**config.mk**
```make
export PLATFORM = asap7
export DESIGN_NAME = uart_fifo_gen2_flat
export DESIGN_NICKNAME = d
export VERILOG_FILES = /design/src/rtl/uart_fifo_gen2_if.sv /design/src/rtl/uart_fifo_gen2.sv /design/src/flat_wrapper.sv
export SDC_FILE = /design/constraint.sdc
export NUM_CORES = 1
export LEC_CHECK = 0
export BUFFER_PORTS_ARGS = -buffer_cell BUFx2_ASAP7_75t_R
export CORE_MARGIN = 1
export CORE_UTILIZATION = 25
export CORNER = TC
export CTS_CLUSTER_SIZE = 14
export DETAILED_ROUTE_END_ITERATION = 7
export GPL_TIMING_DRIVEN = 1
export SYNTH_ARGS = -nofsm -noshare
export SYNTH_HDL_FRONTEND = slang
export SYNTH_SLANG_ARGS = --single-unit
```
**constraint.sdc**
```tcl
# times in ps, capacitances in fF
create_clock -name clk -period 475 [get_ports clk]
set_input_delay 23.75 -clock clk [delete_from_list [all_inputs] [get_ports clk]]
set_output_delay 23.75 -clock clk [all_outputs]
set_load 1 [all_outputs]
```
**src/rtl/uart_fifo_gen2_if.sv**
```systemverilog
// ---------------------------------------------------------------------------
// uart_fifo_gen2_if : handshake/status bundle for the uart_fifo_gen2 FIFO. rev 1.0
// ---------------------------------------------------------------------------
`default_nettype none

interface uart_fifo_gen2_if #(
  parameter int DATA_WIDTH = 8,
  parameter int DEPTH_BITS = 4
);
  logic                  push;
  logic                  pop;
  logic                  flush;
  logic                  clr_err;
  logic [DATA_WIDTH-1:0] data_in;
  logic [DEPTH_BITS:0]   af_level;
  logic [DEPTH_BITS:0]   ae_level;
  logic [DATA_WIDTH-1:0] data_out;
  logic                  rd_valid;
  logic                  full;
  logic                  empty;
  logic                  almost_full;
  logic                  almost_empty;
  logic [DEPTH_BITS:0]   count;
  logic [DEPTH_BITS:0]   high_water;
  logic                  overflow;
  logic                  underflow;

  modport master (
    output push, pop, flush, clr_err, data_in, af_level, ae_level,
    input  data_out, rd_valid, full, empty, almost_full, almost_empty,
           count, high_water, overflow, underflow
  );

  modport slave (
    input  push, pop, flush, clr_err, data_in, af_level, ae_level,
    output data_out, rd_valid, full, empty, almost_full, almost_empty,
           count, high_water, overflow, underflow
  );
endinterface

`default_nettype wire

```
**src/rtl/uart_fifo_gen2.sv**
```systemverilog
// ---------------------------------------------------------------------------
// uart_fifo_gen2 : synchronous FIFO with level flags, sticky errors, peak level
// tracking and selectable show-ahead / registered read. rev 1.0
// ---------------------------------------------------------------------------
`default_nettype none

module uart_fifo_gen2 #(
  parameter int DATA_WIDTH = 8,
  parameter int DEPTH_BITS = 4,
  parameter int FWFT       = 1
) (
  input  wire logic         clk,
  input  wire logic         rstn,
  uart_fifo_gen2_if.slave   bus
);

  localparam int unsigned       DEPTH      = 1 << DEPTH_BITS;
  localparam logic [DEPTH_BITS:0] c_full_cnt = (DEPTH_BITS+1)'(DEPTH);

  logic [DATA_WIDTH-1:0] mem_q [DEPTH];

  logic [DEPTH_BITS-1:0] wr_ptr_q, wr_ptr_d;
  logic [DEPTH_BITS-1:0] rd_ptr_q, rd_ptr_d;
  logic [DEPTH_BITS:0]   count_q,  count_d;
  logic [DEPTH_BITS:0]   hw_q,     hw_d;
  logic                  ovf_q,    ovf_d;
  logic                  udf_q,    udf_d;

  logic full_w;
  logic empty_w;
  logic push_acc;
  logic pop_acc;
  logic ovf_set;
  logic udf_set;

  // Flags come from the registered count so they never depend on this cycle's requests.
  always_comb begin
    full_w   = (count_q == c_full_cnt);
    empty_w  = (count_q == '0);
    push_acc = bus.push & ~full_w  & ~bus.flush;
    pop_acc  = bus.pop  & ~empty_w & ~bus.flush;
    ovf_set  = bus.push &  full_w  & ~bus.flush;
    udf_set  = bus.pop  &  empty_w & ~bus.flush;
  end

  always_comb begin
    wr_ptr_d = wr_ptr_q;
    rd_ptr_d = rd_ptr_q;
    count_d  = count_q;
    if (bus.flush) begin
      wr_ptr_d = '0;
      rd_ptr_d = '0;
      count_d  = '0;
    end else begin
      if (push_acc) wr_ptr_d = wr_ptr_q + DEPTH_BITS'(1);
      if (pop_acc)  rd_ptr_d = rd_ptr_q + DEPTH_BITS'(1);
      case ({push_acc, pop_acc})
        2'b10:   count_d = count_q + (DEPTH_BITS+1)'(1);
        2'b01:   count_d = count_q - (DEPTH_BITS+1)'(1);
        default: count_d = count_q;
      endcase
    end
  end

  // A new error event in the same cycle as clr_err leaves the flag set.
  always_comb begin
    ovf_d = ovf_set | (ovf_q & ~bus.clr_err);
    udf_d = udf_set | (udf_q & ~bus.clr_err);
    hw_d  = hw_q;
    if (bus.clr_err) begin
      hw_d = count_d;
    end else if (count_d > hw_q) begin
      hw_d = count_d;
    end
  end

  always_ff @(posedge clk) begin
    if (!rstn) begin
      wr_ptr_q <= '0;
      rd_ptr_q <= '0;
      count_q  <= '0;
      hw_q     <= '0;
      ovf_q    <= 1'b0;
      udf_q    <= 1'b0;
    end else begin
      wr_ptr_q <= wr_ptr_d;
      rd_ptr_q <= rd_ptr_d;
      count_q  <= count_d;
      hw_q     <= hw_d;
      ovf_q    <= ovf_d;
      udf_q    <= udf_d;
    end
  end

  // Storage is deliberately not reset.
  always_ff @(posedge clk) begin
    if (rstn && push_acc) begin
      mem_q[wr_ptr_q] <= bus.data_in;
    end
  end

  assign bus.full         = full_w;
  assign bus.empty        = empty_w;
  assign bus.almost_full  = (count_q >= bus.af_level);
  assign bus.almost_empty = (count_q <= bus.ae_level);
  assign bus.count        = count_q;
  assign bus.high_water   = hw_q;
  assign bus.overflow     = ovf_q;
  assign bus.underflow    = udf_q;

  generate
    if (FWFT != 0) begin : g_fwft
      assign bus.data_out = empty_w ? '0 : mem_q[rd_ptr_q];
      assign bus.rd_valid = ~empty_w;
    end else begin : g_regrd
      logic [DATA_WIDTH-1:0] dout_q, dout_d;
      logic                  rdv_q,  rdv_d;

      // rd_valid is a one-cycle strobe; a flush never accepts a pop so it drops it.
      always_comb begin
        dout_d = pop_acc ? mem_q[rd_ptr_q] : dout_q;
        rdv_d  = pop_acc;
      end

      always_ff @(posedge clk) begin
        if (!rstn) begin
          dout_q <= '0;
          rdv_q  <= 1'b0;
        end else begin
          dout_q <= dout_d;
          rdv_q  <= rdv_d;
        end
      end

      assign bus.data_out = dout_q;
      assign bus.rd_valid = rdv_q;
    end
  endgenerate

endmodule

`default_nettype wire
```
**src/flat_wrapper.sv**
```systemverilog
// flat-port wrapper written by rule: the top's interface ports become plain ports
module uart_fifo_gen2_flat 
#(
  parameter int DATA_WIDTH = 8,
  parameter int DEPTH_BITS = 4,
  parameter int FWFT       = 1
)
  (clk, rstn, bus_push, bus_pop, bus_flush, bus_clr_err, bus_data_in, bus_af_level, bus_ae_level, bus_data_out, bus_rd_valid, bus_full, bus_empty, bus_almost_full, bus_almost_empty, bus_count, bus_high_water, bus_overflow, bus_underflow);
  uart_fifo_gen2_if #(.DATA_WIDTH(DATA_WIDTH), .DEPTH_BITS(DEPTH_BITS)) bus_i ();
  input  wire logic clk;
  input  wire logic rstn;
  input wire logic [$bits(bus_i.push)-1:0] bus_push;
  input wire logic [$bits(bus_i.pop)-1:0] bus_pop;
  input wire logic [$bits(bus_i.flush)-1:0] bus_flush;
  input wire logic [$bits(bus_i.clr_err)-1:0] bus_clr_err;
  input wire logic [$bits(bus_i.data_in)-1:0] bus_data_in;
  input wire logic [$bits(bus_i.af_level)-1:0] bus_af_level;
  input wire logic [$bits(bus_i.ae_level)-1:0] bus_ae_level;
  output wire logic [$bits(bus_i.data_out)-1:0] bus_data_out;
  output wire logic [$bits(bus_i.rd_valid)-1:0] bus_rd_valid;
  output wire logic [$bits(bus_i.full)-1:0] bus_full;
  output wire logic [$bits(bus_i.empty)-1:0] bus_empty;
  output wire logic [$bits(bus_i.almost_full)-1:0] bus_almost_full;
  output wire logic [$bits(bus_i.almost_empty)-1:0] bus_almost_empty;
  output wire logic [$bits(bus_i.count)-1:0] bus_count;
  output wire logic [$bits(bus_i.high_water)-1:0] bus_high_water;
  output wire logic [$bits(bus_i.overflow)-1:0] bus_overflow;
  output wire logic [$bits(bus_i.underflow)-1:0] bus_underflow;
  assign bus_i.push = bus_push;
  assign bus_i.pop = bus_pop;
  assign bus_i.flush = bus_flush;
  assign bus_i.clr_err = bus_clr_err;
  assign bus_i.data_in = bus_data_in;
  assign bus_i.af_level = bus_af_level;
  assign bus_i.ae_level = bus_ae_level;
  assign bus_data_out = bus_i.data_out;
  assign bus_rd_valid = bus_i.rd_valid;
  assign bus_full = bus_i.full;
  assign bus_empty = bus_i.empty;
  assign bus_almost_full = bus_i.almost_full;
  assign bus_almost_empty = bus_i.almost_empty;
  assign bus_count = bus_i.count;
  assign bus_high_water = bus_i.high_water;
  assign bus_overflow = bus_i.overflow;
  assign bus_underflow = bus_i.underflow;
  uart_fifo_gen2 #(.DATA_WIDTH(DATA_WIDTH), .DEPTH_BITS(DEPTH_BITS), .FWFT(FWFT)) u_core (.clk(clk), .rstn(rstn), .bus(bus_i));
endmodule
```
**asap7_excerpts/config.mk**
```make
# From asap7/config.mk (excerpt)
# The design's config.mk overrides what is set with ?=.
export DONT_USE_CELLS          = *x1p*_ASAP7* *xp*_ASAP7*
export DONT_USE_CELLS          += SDF* ICG*
export IO_PLACER_H             ?= M4
export IO_PLACER_V             ?= M5
export PLACE_DENSITY ?= 0.60
export MIN_ROUTING_LAYER       ?= M2
export MIN_CLK_ROUTING_LAYER   ?= M4
export MAX_ROUTING_LAYER       ?= M7
```
**asap7_excerpts/tech.lef**
```lef
# From asap7/lef/asap7_tech_1x_201209.lef (excerpt)
LAYER M2
  TYPE ROUTING ;
  DIRECTION HORIZONTAL ;
  WIDTH 0.018 ;
  PITCH 0.045 0.036 ;
END M2
LAYER M3
  TYPE ROUTING ;
  DIRECTION VERTICAL ;
  PITCH 0.036 ;
  WIDTH 0.018 ;
END M3
LAYER M4
  TYPE ROUTING ;
  DIRECTION HORIZONTAL ;
  PITCH 0.048 ;
  WIDTH 0.024 ;
END M4
LAYER M5
  TYPE ROUTING ;
  DIRECTION VERTICAL ;
  PITCH 0.048 ;
  WIDTH 0.024 ;
END M5
LAYER M6
  TYPE ROUTING ;
  DIRECTION HORIZONTAL ;
  PITCH 0.064 ;
  WIDTH 0.032 ;
END M6
LAYER M7
  TYPE ROUTING ;
  DIRECTION VERTICAL ;
  PITCH 0.064 ;
  WIDTH 0.032 ;
  TYPE ROUTING ;
  DIRECTION VERTICAL ;
END M7
# From asap7/lef/asap7sc7p5t_28_R_1x_220121a.lef (excerpt)
SITE asap7sc7p5t
  CLASS CORE ;
  SIZE 0.054 BY 0.270 ;
END asap7sc7p5t
```
**asap7_excerpts/setRC.tcl**
```tcl
# From asap7/setRC.tcl (excerpt)
# kohm/um and fF/um, for estimates until the routed wires are extracted.
set_layer_rc -layer M2 -resistance 4.62311E-02 -capacitance 1.84542E-01
set_layer_rc -layer M3 -resistance 3.63251E-02 -capacitance 1.53955E-01
set_layer_rc -layer M4 -resistance 2.03083E-02 -capacitance 1.89434E-01
set_layer_rc -layer M5 -resistance 1.93005E-02 -capacitance 1.71593E-01
set_layer_rc -layer M6 -resistance 1.18619E-02 -capacitance 1.76146E-01
set_layer_rc -layer M7 -resistance 1.25311E-02 -capacitance 1.47030E-01
set_wire_rc -signal -resistance 3.23151E-02 -capacitance 1.73323E-01
set_wire_rc -clock -resistance 5.13971E-02 -capacitance 1.44549E-01
```
**asap7_excerpts/cells.lib**
```liberty
/* Parts of the Liberty data used for synthesis and timing (excerpt, values as in the source). It
   holds, for a selection of cell families, the type with the most total area after synthesis of the
   first run. It also covers part of the worst setup path after layout of the first run. Some of
   that path's arcs have their delay table, in full. Of an arc's conditions, only those that set its
   delay on the path are kept. Units and nominal conditions, the same in each file, are given once.
   Everything else is left out. */
/* asap7/lib/NLDM/asap7sc7p5t_AO_RVT_TT_nldm_211120.lib.gz */
library (asap7sc7p5t_AO_RVT_TT_nldm_211120) {
  delay_model : table_lookup;
  capacitive_load_unit (1,ff);
  leakage_power_unit : "1pW";
  time_unit : "1ps";
  voltage_unit : "1V";
  nom_temperature : 25;
  nom_voltage : 0.7;
  operating_conditions (PVT_0P7V_25C) {
    process : 1;
    temperature : 25;
    voltage : 0.7;
  }
  lu_table_template (delay_template_7x7_x1) {
    variable_1 : input_net_transition;
    variable_2 : total_output_net_capacitance;
  }
  cell (AO21x1_ASAP7_75t_R) {
    area : 0.08748;
    leakage_power () {
      value : 121.333;
    }
    pin (Y) {
      direction : output;
      function : "(A1 * A2) + (B)";
      timing () {
        related_pin : "B";
        timing_sense : positive_unate;
        timing_type : combinational;
        when : "(!A1 * A2)";
        cell_fall (delay_template_7x7_x1) {
          index_1 ("5, 10, 20, 40, 80, 160, 320");
          index_2 ("0.72, 1.44, 2.88, 5.76, 11.52, 23.04, 46.08");
          values ( \
            "20.81, 23.8612, 29.1279, 38.7999, 57.5879, 94.9455, 169.559", \
            "22.0584, 25.1099, 30.3734, 40.0511, 58.8442, 96.2096, 170.819", \
            "24.6174, 27.6486, 32.9208, 42.6057, 61.4042, 98.7667, 173.379", \
            "28.9417, 32.0751, 37.433, 47.1668, 65.987, 103.329, 177.942", \
            "35.149, 38.4277, 43.9538, 53.8348, 72.8262, 110.203, 184.794", \
            "44.1108, 47.6239, 53.3742, 63.4855, 82.4563, 120.003, 194.66", \
            "57.3373, 61.3034, 67.5283, 77.9373, 96.9572, 134.506, 209.271" \
          );
        }
      }
    }
    pin (A1) {
      direction : input;
      capacitance : 0.556025;
    }
    pin (A2) {
      direction : input;
      capacitance : 0.57002;
    }
    pin (B) {
      direction : input;
      capacitance : 0.570737;
    }
  }
}
/* asap7/lib/NLDM/asap7sc7p5t_INVBUF_RVT_TT_nldm_220122.lib.gz */
library (asap7sc7p5t_INVBUF_RVT_TT_nldm_211120) {
  cell (BUFx2_ASAP7_75t_R) {
    area : 0.0729;
    leakage_power () {
      value : 136.426;
    }
    pin (Y) {
      direction : output;
      function : "A";
    }
    pin (A) {
      direction : input;
      capacitance : 0.534279;
    }
  }
}
/* asap7/lib/NLDM/asap7sc7p5t_OA_RVT_TT_nldm_211120.lib.gz */
library (asap7sc7p5t_OA_RVT_TT_nldm_211120) {
  cell (OA21x2_ASAP7_75t_R) {
    area : 0.10206;
    leakage_power () {
      value : 177.822;
    }
    pin (Y) {
      direction : output;
      function : "(A1 * B) + (A2 * B)";
    }
    pin (A1) {
      direction : input;
      capacitance : 0.554684;
    }
    pin (A2) {
      direction : input;
      capacitance : 0.584891;
    }
    pin (B) {
      direction : input;
      capacitance : 0.572654;
    }
  }
}
/* asap7/lib/NLDM/asap7sc7p5t_SEQ_RVT_TT_nldm_220123.lib */
library (asap7sc7p5t_SEQ_RVT_TT_nldm_220123) {
  lu_table_template (delay_template_7x7) {
    variable_1 : input_net_transition;
    variable_2 : total_output_net_capacitance;
  }
  cell (DFFHQNx1_ASAP7_75t_R) {
    area : 0.2916;
    leakage_power () {
      value : 229.737;
    }
    pin (QN) {
      direction : output;
      function : "IQN";
    }
    pin (CLK) {
      direction : input;
      capacitance : 0.474736;
    }
    pin (D) {
      direction : input;
      capacitance : 0.558822;
    }
    ff (IQN,IQNN) {
      clocked_on : "CLK";
      next_state : "!D";
    }
  }
  cell (DFFHQNx3_ASAP7_75t_R) {
    area : 0.32076;
    pin (QN) {
      direction : output;
      function : "IQN";
      timing () {
        related_pin : "CLK";
        timing_sense : non_unate;
        timing_type : rising_edge;
        cell_fall (delay_template_7x7) {
          index_1 ("5, 10, 20, 40, 80, 160, 320");
          index_2 ("1.44, 2.88, 5.76, 11.52, 23.04, 46.08, 92.16");
          values ( \
            "65.6319, 70.5697, 78.444, 90.3344, 107.964, 136.985, 189.177", \
            "67.3921, 72.3184, 80.1993, 92.085, 109.699, 138.738, 190.93", \
            "70.7172, 75.6469, 83.527, 95.4134, 113.024, 142.064, 194.257", \
            "76.4094, 81.3386, 89.2178, 101.099, 118.714, 147.756, 199.949", \
            "84.2538, 89.1599, 97.0258, 108.901, 126.564, 155.562, 207.782", \
            "94.5852, 99.5327, 107.415, 119.269, 136.922, 165.946, 218.141", \
            "108.38, 113.31, 121.181, 133.074, 150.678, 179.752, 231.911" \
          );
        }
      }
    }
    pin (CLK) {
      direction : input;
      capacitance : 0.475262;
    }
    pin (D) {
      direction : input;
      capacitance : 0.55868;
    }
    ff (IQN,IQNN) {
      clocked_on : "CLK";
      next_state : "!D";
    }
  }
}
/* asap7/lib/NLDM/asap7sc7p5t_SIMPLE_RVT_TT_nldm_211120.lib.gz */
library (asap7sc7p5t_SIMPLE_RVT_TT_nldm_211120) {
  cell (NAND2x1_ASAP7_75t_R) {
    area : 0.08748;
    leakage_power () {
      value : 91.2355;
    }
    pin (Y) {
      direction : output;
      function : "(!A) + (!B)";
    }
    pin (A) {
      direction : input;
      capacitance : 0.990183;
    }
    pin (B) {
      direction : input;
      capacitance : 0.990331;
    }
  }
}
```
* The excerpt's cells in the synthesized netlist of the first run *
cells by type
  cell type         count  area of all instances (um^2)
  DFFHQNx1          152    44.323
  OA21x2            141    14.390
  NAND2x1           142    12.422
  AO21x1            85     7.436
  BUFx2             58     4.228
  other types (31)  298    26.477
  all cells         876    109.277

* Worst setup path after layout of the first run, arc by arc *
Extracted parasitics: loads include the wires, and delays are computed at the effective capacitance, not at the whole load.

launch
  path kind = flip-flop to output port
  launch clock arrival = 85.1 ps

arcs
  cell type  timing arc  transitions  input wire delay (ps)  slew at the input (ps)  fanout  load capacitance (fF)  cell delay (ps)
  DFFHQNx3   CLK->QN     rise->fall   0.0                    16.0                    7       6.47                   83.4
  BUFx10     A->Y        fall->fall   1.1                    42.4                    89      80.01                  42.6
  OA211x2    A2->Y       fall->fall   60.8                   197.2                   1       0.81                   71.6
  AO21x1     B->Y        fall->fall   0.1                    18.2                    1       1.80                   28.4
  OA211x2    A2->Y       fall->fall   0.3                    18.5                    1       1.53                   35.6
  OA21x2     A2->Y       fall->fall   0.2                    16.3                    1       0.93                   25.8
  BUFx2      A->Y        fall->fall   0.1                    9.4                     1       1.14                   19.3

at the end point
  data arrival time = 454.5 ps
  required time = 451.2 ps
  slack = -3.2 ps

==> results of run 1 <==
[area by class of cell]
cell class / instances / area [sq um]
Clock buffer: 27 / 5.57
Clock inverter: 5 / 0.642
Fill cell: 1907 / 311
Inverter: 94 / 4.13
Multi-Input combinational cell: 570 / 56.3
Sequential cell: 152 / 44.4
Tap cell: 154 / 4.49
Timing Repair Buffer: 92 / 7.22
[synthesized netlist by cell type, drive strengths merged]
| master | count |
|---|---|
| DFFHQN | 152 |
| NAND2 | 142 |
| OA21 | 141 |
| INV | 94 |
| AO21 | 89 |
| OA211 | 71 |
| BUF | 60 |
| OR3 | 31 |
| AND2 | 21 |
| AND3 | 19 |
| NOR2 | 11 |
| MAJ | 8 |
| OR2 | 6 |
| AND4 | 5 |
| AND5 | 3 |
| NOR3 | 3 |
| OAI21 | 3 |
| XNOR2 | 3 |
| FA | 2 |
| OAI22 | 2 |
| XOR2 | 2 |
| AO221 | 1 |
| AO22 | 1 |
| AOI21 | 1 |
| AOI22 | 1 |
| OA221 | 1 |
| OA33 | 1 |
| OR4 | 1 |
| OR5 | 1 |
[what timing repair did]
item,CTS,global route
hold buffers,17,0
setup buffers,0,4
endpoints found under the setup margin,0,5
endpoints found under the hold margin,141,0
resized for setup,0,1
[stage by stage]
| stage | area, sq um | total power (uW) | instances |
|---|---|---|---|
| 5_1_grt | 123 | 938 | 1094 |
| 4_1_cts | 122 | 921 | 1090 |
| 6_report | 123 | 918 | 1094 |
| 2_1_floorplan | 109 | 497 | 876 |
| 3_3_place_gp | 115 | 524 | 1041 |
| 3_5_place_dp | 115 | 524 | 1041 |
[logic make-up (layout without fill, tap and decap cells)]
kind of cell,Yosys count,count (layout)
AO/OA/AOI/OAI,312,312
buffers and inverters,154,218
XOR/XNOR,5,5
flip-flops,152,152
adder cells (fa/ha/maj),10,10
AND/OR/NAND/NOR,243,243
[sequential cells by signal (all words and copies together), names as in the netlist, named ones only]
register and flops:
u_core.mem_q 128, u_core.bus.count 5, u_core.bus.high_water 5, u_core.rd_ptr_q 4, u_core.wr_ptr_q 4, u_core.bus.overflow 1, u_core.bus.underflow 1
[power by group through the flow]
stage | clock, uW | combinational (uW) | sequential (uW)
floorplan | 0 | 79.8 | 417
global placement | 0 | 106 | 418
detailed placement | 0 | 106 | 418
CTS | 406 | 109 | 406
global route | 418 | 115 | 405
finish | 403 | 110 | 406
[worst max path at each step]
stage                                            end  cells after the start
6_report                             bus_data_out[5]                      6
3_5_place_dp   u_core.bus.high_water[2]$_SDFFE_PN0P_                     14
3_3_place_gp   u_core.bus.high_water[2]$_SDFFE_PN0P_                     14
2_1_floorplan  u_core.bus.high_water[0]$_SDFFE_PN0P_                     14
4_1_cts        u_core.bus.high_water[2]$_SDFFE_PN0P_                     14
5_1_grt        u_core.bus.high_water[2]$_SDFFE_PN0P_                     14
[critical path, stage by stage (launching register included)]
cell and delay, ps:
DFFHQNx3 83, BUFx10 43, OA211x2 72, AO21x1 28, OA211x2 36, OA21x2 26, BUFx2 19
[metal layers]
metal / track usage / vias to the layer above / wire, um
M1: - / 3062 / -
M2: 0.139 / 4291 / 1080
M3: 0.104 / 398 / 1120
M4: 0.0177 / 32 / 202
M5: 0.0103 / 0 / 29
M6: 0 / 0 / 0
M7: 0 / - / 0
[cells in the final DEF, fill, tap and decap left out, types with 2 or more instances in the layout]
| cell | synthesis | layout |
|---|---|---|
| AND2x2 | 21 | 21 |
| AND3x1 | 19 | 19 |
| AND4x1 | 3 | 2 |
| AND4x2 | 2 | 3 |
| AND5x1 | 2 | 2 |
| AO21x1 | 85 | 85 |
| AO21x2 | 4 | 4 |
| BUFx10 | 0 | 22 |
| BUFx2 | 58 | 66 |
| BUFx24 | 0 | 2 |
| BUFx3 | 0 | 26 |
| BUFx4f | 0 | 2 |
| DFFHQNx1 | 152 | 151 |
| FAx1 | 2 | 2 |
| INVx1 | 94 | 93 |
| INVx3 | 0 | 3 |
| MAJx2 | 6 | 6 |
| MAJx3 | 2 | 2 |
| NAND2x1 | 142 | 142 |
| NOR2x1 | 11 | 11 |
| NOR3x1 | 3 | 3 |
| OA211x2 | 71 | 71 |
| OA21x2 | 141 | 141 |
| OAI21x1 | 3 | 3 |
| OAI22x1 | 2 | 2 |
| OR2x2 | 5 | 5 |
| OR3x1 | 30 | 30 |
| XNOR2x2 | 3 | 3 |
| XOR2x2 | 2 | 2 |
==> flow_metrics.env, run 1 <==
export IMPL_p_switching_uw=213
export IMPL_grt_pass1_wl_um=3680
export IMPL_rsz0062_at_grt="yes"
export IMPL_ant_nets=0
export IMPL_ys_warn_count=1
export IMPL_cp_arrival_ps=454
export IMPL_grt_usage=0.0554
export IMPL_holdPathStages=5
export IMPL_setup_tns_ps=-4.00
export IMPL_fmax_ghz=2.09
export IMPL_rows=77
export IMPL_antenna_cells=0
export IMPL_synthSimpleGateAreaFrac=0.201
export IMPL_r2r_slack_ps=13
export IMPL_ir_drop_mv=2.86
export IMPL_overflow=0
export IMPL_worstMarginPinSlew_ps=219
export IMPL_worstHoldStart="bus_clr_err"
export IMPL_hold_viol=0
export IMPL_synthAdderAreaFrac=0.0136
export IMPL_min_to="u_core.bus.overflow$_SDFF_PN0_"
export IMPL_startpoint_type="register"
export IMPL_finalCriticalPeriod_ps=478
export IMPL_yosys_cell_types_count=36
export IMPL_wl_per_cell_um=2.23
export IMPL_syn_area_per_cell_sq_um=0.125
export IMPL_syn_inst=876
export IMPL_hp_class="in -> reg"
export IMPL_synth_compound_area_frac=0.294
export IMPL_syn_nets=902
export IMPL_power_density_mw_per_mm2=7480
export IMPL_layout_drive_gt1_share=0.416
export IMPL_endpoint_kind="output port"
export IMPL_power_share_switching=0.232
export IMPL_drtIter0Drc=180
export IMPL_place_congestion=0.543
export IMPL_p_int_uw=705
export IMPL_required_ps=451
export IMPL_viasPerCell=7.11
export IMPL_synth_comb_area_leader="compound AO/OA/AOI/OAI gates"
export IMPL_die_area_sq_um=525
export IMPL_pwr_share_clk=0.439
export IMPL_path_class="reg -> out"
export IMPL_reg2regPathDepth=14
export IMPL_setup_slack_ps=-3.24
export IMPL_pwr_share_comb=0.119
export IMPL_utilization=0.283
export IMPL_final_nets=953
export IMPL_dieHeight_um=22.9
export IMPL_drt_first_pass_iters=4
export IMPL_dp_hpwl_um=1550
export IMPL_fin_skew_ps=6.10
export IMPL_start_util=0.252
export IMPL_drc=0
export IMPL_r2r_end="u_core.bus.high_water[2]$_SDFFE_PN0P_"
export IMPL_cts_root_buffer="BUFx4"
export IMPL_p_seq_frac=0.442
export IMPL_synth_top_cell_area_share=0.406
export IMPL_slew_violations=0
export IMPL_io_pins=49
export IMPL_core_area_sq_um=433
export IMPL_pre_cts_slack_ps=13.6
export IMPL_maxSlewHeadroom=0.317
export IMPL_grt_pass1_vias=6859
export IMPL_grt_max_degree=90
export IMPL_synth_xor_area_share=0.00734
export IMPL_clk_pin_slew_ps=16
export IMPL_synth_area_leaders="DFFHQNx1, OA21x2, NAND2x1"
export IMPL_wirelength_um=2440
export IMPL_status="finished with violations"
export IMPL_die_x_um=22.9
export IMPL_r2r_start="u_core.bus.count[2]$_SDFF_PN0_"
export IMPL_cts_buffer_depth=2
export IMPL_cts_sinks=152
export IMPL_timing_hold_ws_ps=5.59
export IMPL_cts_tree="built"
export IMPL_cts_htree_levels=4
export IMPL_area_growth_pct=12.3
export IMPL_drv_cap=0
export IMPL_synth_top_area_cell="DFFHQNx1"
export IMPL_failed_checks="negative setup slack"
export IMPL_synth_seq_cells=152
export IMPL_fin_crit_sh=1.01
export IMPL_cts_buffers=17
export IMPL_p_leak_uw=0.130
export IMPL_port_buffers=48
export IMPL_clock_latency_ps=85
export IMPL_yosysSeqAreaShare=0.406
export IMPL_dr_total_vias=7783
export IMPL_setup_violations_final=2
export IMPL_crit_fanout=89
export IMPL_netlist_area_sq_um=109
(Power assumes the default switching activity.)
==> inputs of run 2 (changes only) <==
--- a/config.mk
+++ b/config.mk
@@ -6,7 +6,7 @@
 export NUM_CORES = 1
 export LEC_CHECK = 0
 export BUFFER_PORTS_ARGS = -buffer_cell BUFx2_ASAP7_75t_R
-export CORE_MARGIN = 1
+export CORE_MARGIN = 2
 export CORE_UTILIZATION = 25
 export CORNER = TC
 export CTS_CLUSTER_SIZE = 14
==> run 2 against run 1 <==
The flow now finishes without violations. First-iteration DRC count rose by 23%. Non-clock buffer count up 4. Global-route usage fell by 0.75 points. Critical path depth up 8. Sequential cell count did not move. Final area grew 0.20%. Sequential share of layout area shrank 0.073 points. Die area is 18% higher. Via count is 0.35% lower. Critical path type is now reg -> reg. Clock-buffer cell count decreased by 1.
==> flow_metrics.env, run 2 (synthesis gave the netlist of run 1 again) <==
export IMPL_multi_input_area_sq_um=56.3
export IMPL_place_congestion=0.540
export IMPL_startpoint_type="register"
export IMPL_clk_pin_slew_ps=16
export IMPL_rows=76
export IMPL_die_area_sq_um=620
export IMPL_cts_tree="built"
export IMPL_cts_sinks=152
export IMPL_power_density_mw_per_mm2=7470
export IMPL_cts_buffers=17
export IMPL_wl_per_cell_um=2.27
export IMPL_worstMarginPinSlew_ps=212
export IMPL_final_cell_area_sq_um=123
export IMPL_fill_cells=1846
export IMPL_m3_usage=0.0906
export IMPL_finalCriticalPeriod_ps=469
export IMPL_drtIter0Drc=221
export IMPL_dieHeight_um=24.9
export IMPL_grt_pass1_vias=6887
export IMPL_status="finished clean"
export IMPL_max_flop_register="u_core.mem_q"
export IMPL_antenna_cells=0
export IMPL_core_area_sq_um=428
export IMPL_utilization=0.288
export IMPL_start_util=0.255
export IMPL_die_x_um=24.9
export IMPL_rsz0062_at_grt="yes"
export IMPL_hp_class="in -> reg"
export IMPL_port_buffers=48
export IMPL_grt_max_degree=45
export IMPL_clock_latency_ps=86
export IMPL_fin_skew_ps=7.22
export IMPL_fmax_ghz=2.13
export IMPL_drc=0
export IMPL_required_ps=555
export IMPL_drt_first_pass_iters=3
export IMPL_ant_nets=0
export IMPL_cts_htree_levels=4
export IMPL_final_common_cell="DFFHQNx1"
export IMPL_hold_viol=0
export IMPL_fin_crit_sh=0.987
export IMPL_path_class="reg -> reg"
export IMPL_largest_reg_flops=128
export IMPL_io_pins=49
export IMPL_gr_usage_m2=0.116
export IMPL_seq_area_sq_um=44.4
export IMPL_cts_root_buffer="BUFx4"
export IMPL_crit_chain="AND4x2, NOR3x1, OR3x1, INVx2, FAx1, INVx1, FAx1, INVx1, AND4x2, NOR3x1, OA33x2, OR2x2, OA211x2, AO21x2"
export IMPL_busiest_layer="M2"
export IMPL_area_growth_pct=12.5
export IMPL_drv_cap=0
export IMPL_setup_violations_final=0
export IMPL_slew_violations=0
export IMPL_grt_usage=0.0479
export IMPL_wirelength_um=2480
export IMPL_endpoint_kind="register"
export IMPL_crit_fanout=5
export IMPL_layout_drive_gt1_share=0.418
export IMPL_layout_common_cells="DFFHQNx1, NAND2x1, OA21x2"
export IMPL_overflow=0
export IMPL_m4_usage=0.0187
export IMPL_maxSlewHeadroom=0.338
export IMPL_dr_total_vias=7756
export IMPL_final_nets=957
export IMPL_grt_pass1_wl_um=3790
export IMPL_cp_arrival_ps=548
export IMPL_dp_hpwl_um=1650
export IMPL_timing_hold_ws_ps=5.52
export IMPL_viasPerCell=7.08
export IMPL_critPathMaxStageDelay_ps=60
export IMPL_placed_area_sq_um=115
export IMPL_cts_buffer_depth=2
export IMPL_p_leak_uw=0.131
export IMPL_ir_drop_mv=3.89
export IMPL_slowest_stage="DFFHQNx1"
-- run 2: cell types whose count changed in the layout (fill, tap and decap cells not counted), sizes merged --
cell	change
BUF	+3
INV	+1
CKINVDC	-1
-- run 2: routing by layer --
layer / part of all wire / wire length [um]
M2: 0.42 / 1060
M6: 0 / 0
M7: 0 / 0
M5: 0.012 / 30
M3: 0.46 / 1150
M4: 0.098 / 243
-- run 2: through the flow --
step / total power, uW / worst slack [ps] / TNS, ps / cells
3_5_place_dp: 523 / 14.6 / 0 / 1039
5_1_grt: 942 / -7.50 / -28.5 / 1095
3_3_place_gp: 523 / 21.7 / 0 / 1039
6_report: 919 / 6.39 / 0 / 1095
4_1_cts: 925 / 6.83 / 0 / 1088
2_1_floorplan: 497 / 0.782 / 0 / 876
-- run 2: cell type report --
class	instances	area share
clock buffers	26	0.0455
clock inverters	5	0.00379
inverters	94	0.0336
multi-input cells	570	0.458
flip-flops and latches	152	0.361
well taps	152	0.0360
repair buffers	96	0.0624
-- run 2: worst max-delay path: cells and delay by family, from the launching register on --
family                   cells  cell delay (ps)
adder cells (fa/ha/maj)      2               55
AND/OR/NAND/NOR              6              187
flip-flops                   1               60
buffers and inverters        3               57
AO/OA/AOI/OAI                3              101
-- run 2: power by group --
| group | switching [uW] | total, uW | internal [uW] |
|---|---|---|---|
| Sequential | 8.08 | 405 | 397 |
| Clock | 154 | 405 | 251 |
| Combinational | 47.6 | 109 | 61.1 |
-- run 2: timing repair --
action / CTS / global route
gates resized for setup: 0 / 1
endpoints found under the setup margin: 0 / 4
setup buffers: 0 / 7
endpoints found under the hold margin: 141 / 0
hold buffers: 18 / 0
-- run 2: path summary, 6_finish.rpt --
path,startpoint,end,slack [ps],cells past startpoint
min reg2reg,u_core.rd_ptr_q[1]$_SDFFE_PP0P_,register,64,2
min,rstn,u_core.bus.underflow$_SDFF_PN0_,6,4
max reg2reg,u_core.bus.count[3]$_SDFF_PN0_,u_core.bus.high_water[2]$_SDFFE_PN0P_,6,14
max,u_core.bus.count[3]$_SDFF_PN0_,u_core.bus.high_water[2]$_SDFFE_PN0P_,6,14
==> inputs of run 3 (changes only) <==
--- a/config.mk
+++ b/config.mk
@@ -7,11 +7,12 @@
 export LEC_CHECK = 0
 export BUFFER_PORTS_ARGS = -buffer_cell BUFx2_ASAP7_75t_R
 export CORE_MARGIN = 2
-export CORE_UTILIZATION = 25
+export CORE_UTILIZATION = 40
 export CORNER = TC
 export CTS_CLUSTER_SIZE = 14
 export DETAILED_ROUTE_END_ITERATION = 7
 export GPL_TIMING_DRIVEN = 1
+export SLEW_MARGIN = 30
 export SYNTH_ARGS = -nofsm -noshare
 export SYNTH_HDL_FRONTEND = slang
 export SYNTH_SLANG_ARGS = --single-unit
==> run 3 against run 2 <==
Global-route usage up 2.0 points. Non-clock buffer count fell by 4. First-iteration DRC count down 18%. Hold slack got worse by 0.067 ps. Sequential cell count stayed put. Via count rose by 0.28%. Sequential share of layout area increased by 0.32 points.
==> flow_metrics.env, run 3 (synthesis gave the netlist of run 1 again) <==
export IMPL_status="finished clean"
export IMPL_cts_tree="built"
export IMPL_cts_buffer_depth=2
export IMPL_dr_total_vias=7778
export IMPL_pwr_share_clk=0.440
export IMPL_dieHeight_um=20.5
export IMPL_timing_hold_ws_ps=5.46
export IMPL_place_congestion=0.551
export IMPL_power_density_mw_per_mm2=7510
export IMPL_r2r_slack_ps=14
export IMPL_crit_fanout=5
export IMPL_power_share_switching=0.236
export IMPL_reg2regPathDepth=14
export IMPL_rows=60
export IMPL_fin_crit_sh=0.971
export IMPL_fmax_ghz=2.17
export IMPL_setup_violations_final=0
export IMPL_clock_latency_ps=85
export IMPL_holdPathStages=5
export IMPL_multi_input_area_sq_um=56.3
export IMPL_setup_tns_ps=0
export IMPL_die_area_sq_um=421
export IMPL_hp_class="in -> reg"
export IMPL_worstHoldStart="bus_pop"
export IMPL_dp_cells=1005
export IMPL_drt_first_pass_iters=4
export IMPL_p_seq_frac=0.442
export IMPL_drv_cap=0
export IMPL_finalCriticalPeriod_ps=461
export IMPL_pwr_share_comb=0.118
export IMPL_ant_nets=0
export IMPL_cp_arrival_ps=540
export IMPL_max_flop_register="u_core.mem_q"
export IMPL_maxSlewHeadroom=0.369
export IMPL_layout_common_cells="DFFHQNx1, NAND2x1, OA21x2"
export IMPL_cts_root_buffer="BUFx4"
export IMPL_drc=0
export IMPL_cts_htree_levels=4
export IMPL_p_leak_uw=0.130
export IMPL_layout_drive_gt1_share=0.415
export IMPL_startpoint_type="register"
export IMPL_grt_pass1_wl_um=3690
export IMPL_die_x_um=20.5
export IMPL_ir_drop_mv=5.09
export IMPL_start_util=0.410
export IMPL_fill_cells=1309
export IMPL_largest_reg_flops=128
export IMPL_hold_viol=0
export IMPL_overflow=0
export IMPL_final_cells=1060
export IMPL_core_area_sq_um=267
export IMPL_dp_hpwl_um=1590
export IMPL_endpoint_kind="register"
export IMPL_slew_violations=0
export IMPL_cts_buffers=17
export IMPL_grt_usage=0.0675
export IMPL_viasPerCell=7.34
export IMPL_cts_sinks=152
export IMPL_final_common_cell="DFFHQNx1"
export IMPL_grt_pass1_vias=6746
export IMPL_grt_max_degree=46
export IMPL_fin_skew_ps=5.89
export IMPL_final_nets=953
export IMPL_seq_area_sq_um=44.4
export IMPL_area_growth_pct=11.5
export IMPL_antenna_cells=0
export IMPL_r2r_end="u_core.bus.high_water[1]$_SDFFE_PN0P_"
export IMPL_drtIter0Drc=181
export IMPL_p_int_uw=699
export IMPL_r2r_start="u_core.bus.count[2]$_SDFF_PN0_"
export IMPL_p_switching_uw=216
export IMPL_required_ps=554
export IMPL_clk_pin_slew_ps=17
export IMPL_wirelength_um=2410
export IMPL_io_pins=49
export IMPL_path_class="reg -> reg"
export IMPL_wl_per_cell_um=2.28
export IMPL_port_buffers=48
export IMPL_worstMarginPinSlew_ps=202
export IMPL_utilization=0.457
run 3: changes by cell type in the layout (fill, tap and decap cells not counted):
cell          previous run  this run
BUFx10                  19        18
BUFx3                   26        23
AND4x2                   3         2
BUFx4f                   2         0
AND4x1                   2         3
CKINVDCx5p33             0         1
INVx6                    1         3
run 3: stage by stage:
| step | power (uW) | area [sq um] | worst slack (ps) |
|---|---|---|---|
| 2_1_floorplan | 497 | 109 | 0.782 |
| 3_3_place_gp | 522 | 114 | 22.7 |
| 3_5_place_dp | 522 | 114 | 18.3 |
| 4_1_cts | 919 | 121 | 12.4 |
| 5_1_grt | 937 | 122 | -0.526 |
| 6_report | 916 | 122 | 13.8 |
run 3: power groups by stage:
| stage | Combinational, uW | Sequential (uW) | Clock, uW |
|---|---|---|---|
| final | 108 | 405 | 403 |
| after global routing | 113 | 405 | 418 |
| after CTS | 107 | 405 | 406 |
| after detailed placement | 104 | 418 | 0 |
| after global placement | 104 | 418 | 0 |
| after floorplan | 79.8 | 417 | 0 |
run 3: worst max-delay path by stage:
stage	from	to	slack (ps)	cells past startpoint
finish	u_core.bus.count[2]$_SDFF_PN0_	u_core.bus.high_water[1]$_SDFFE_PN0P_	14	14
global route	u_core.bus.count[2]$_SDFF_PN0_	u_core.bus.high_water[1]$_SDFFE_PN0P_	-0.5	14
CTS	u_core.bus.count[2]$_SDFF_PN0_	u_core.bus.high_water[1]$_SDFFE_PN0P_	12	14
detailed placement	u_core.bus.count[2]$_SDFF_PN0_	u_core.bus.high_water[2]$_SDFFE_PN0P_	18	14
global placement	u_core.bus.count[2]$_SDFF_PN0_	u_core.bus.high_water[1]$_SDFFE_PN0P_	23	14
floorplan	u_core.bus.count[2]$_SDFF_PN0_	u_core.bus.high_water[0]$_SDFFE_PN0P_	0.8	14
run 3: layout make-up:
| type | instances | share of cell area |
|---|---|---|
| clock inverter | 8 | 0.00837 |
| inverter | 94 | 0.0339 |
| multi-input combinational | 570 | 0.462 |
| clock buffer | 24 | 0.0429 |
| sequential | 152 | 0.364 |
| tap | 120 | 0.0287 |
| timing repair buffer | 92 | 0.0602 |
run 3: timing repair:
item                                    4_1_cts  5_1_grt
gates resized for setup                       0        0
hold buffers                                 17        0
setup buffers                                 0        6
endpoints found under the hold margin       141        0
endpoints found under the setup margin        0        4
run 3: critical path, stage by stage, from the launching register on:
cell and delay (ps):
DFFHQNx1 59, AND4x2 42, NOR3x1 19, OR3x1 35, INVx2 14, FAx1 25, INVx1 27, FAx1 28
INVx1 14, AND4x2 41, NOR3x1 19, OA33x2 37, OR2x2 29, OA211x2 37, AO21x2 25
run 3: metal layers:
metal | up-vias | wire length (um) | track usage
M1 | 3062 | - | -
M5 | 2 | 44 | 0.0150
M4 | 46 | 228 | 0.0241
M7 | - | 0 | 0
M2 | 4264 | 1030 | 0.166
M6 | 0 | 0 | 0
M3 | 404 | 1110 | 0.125
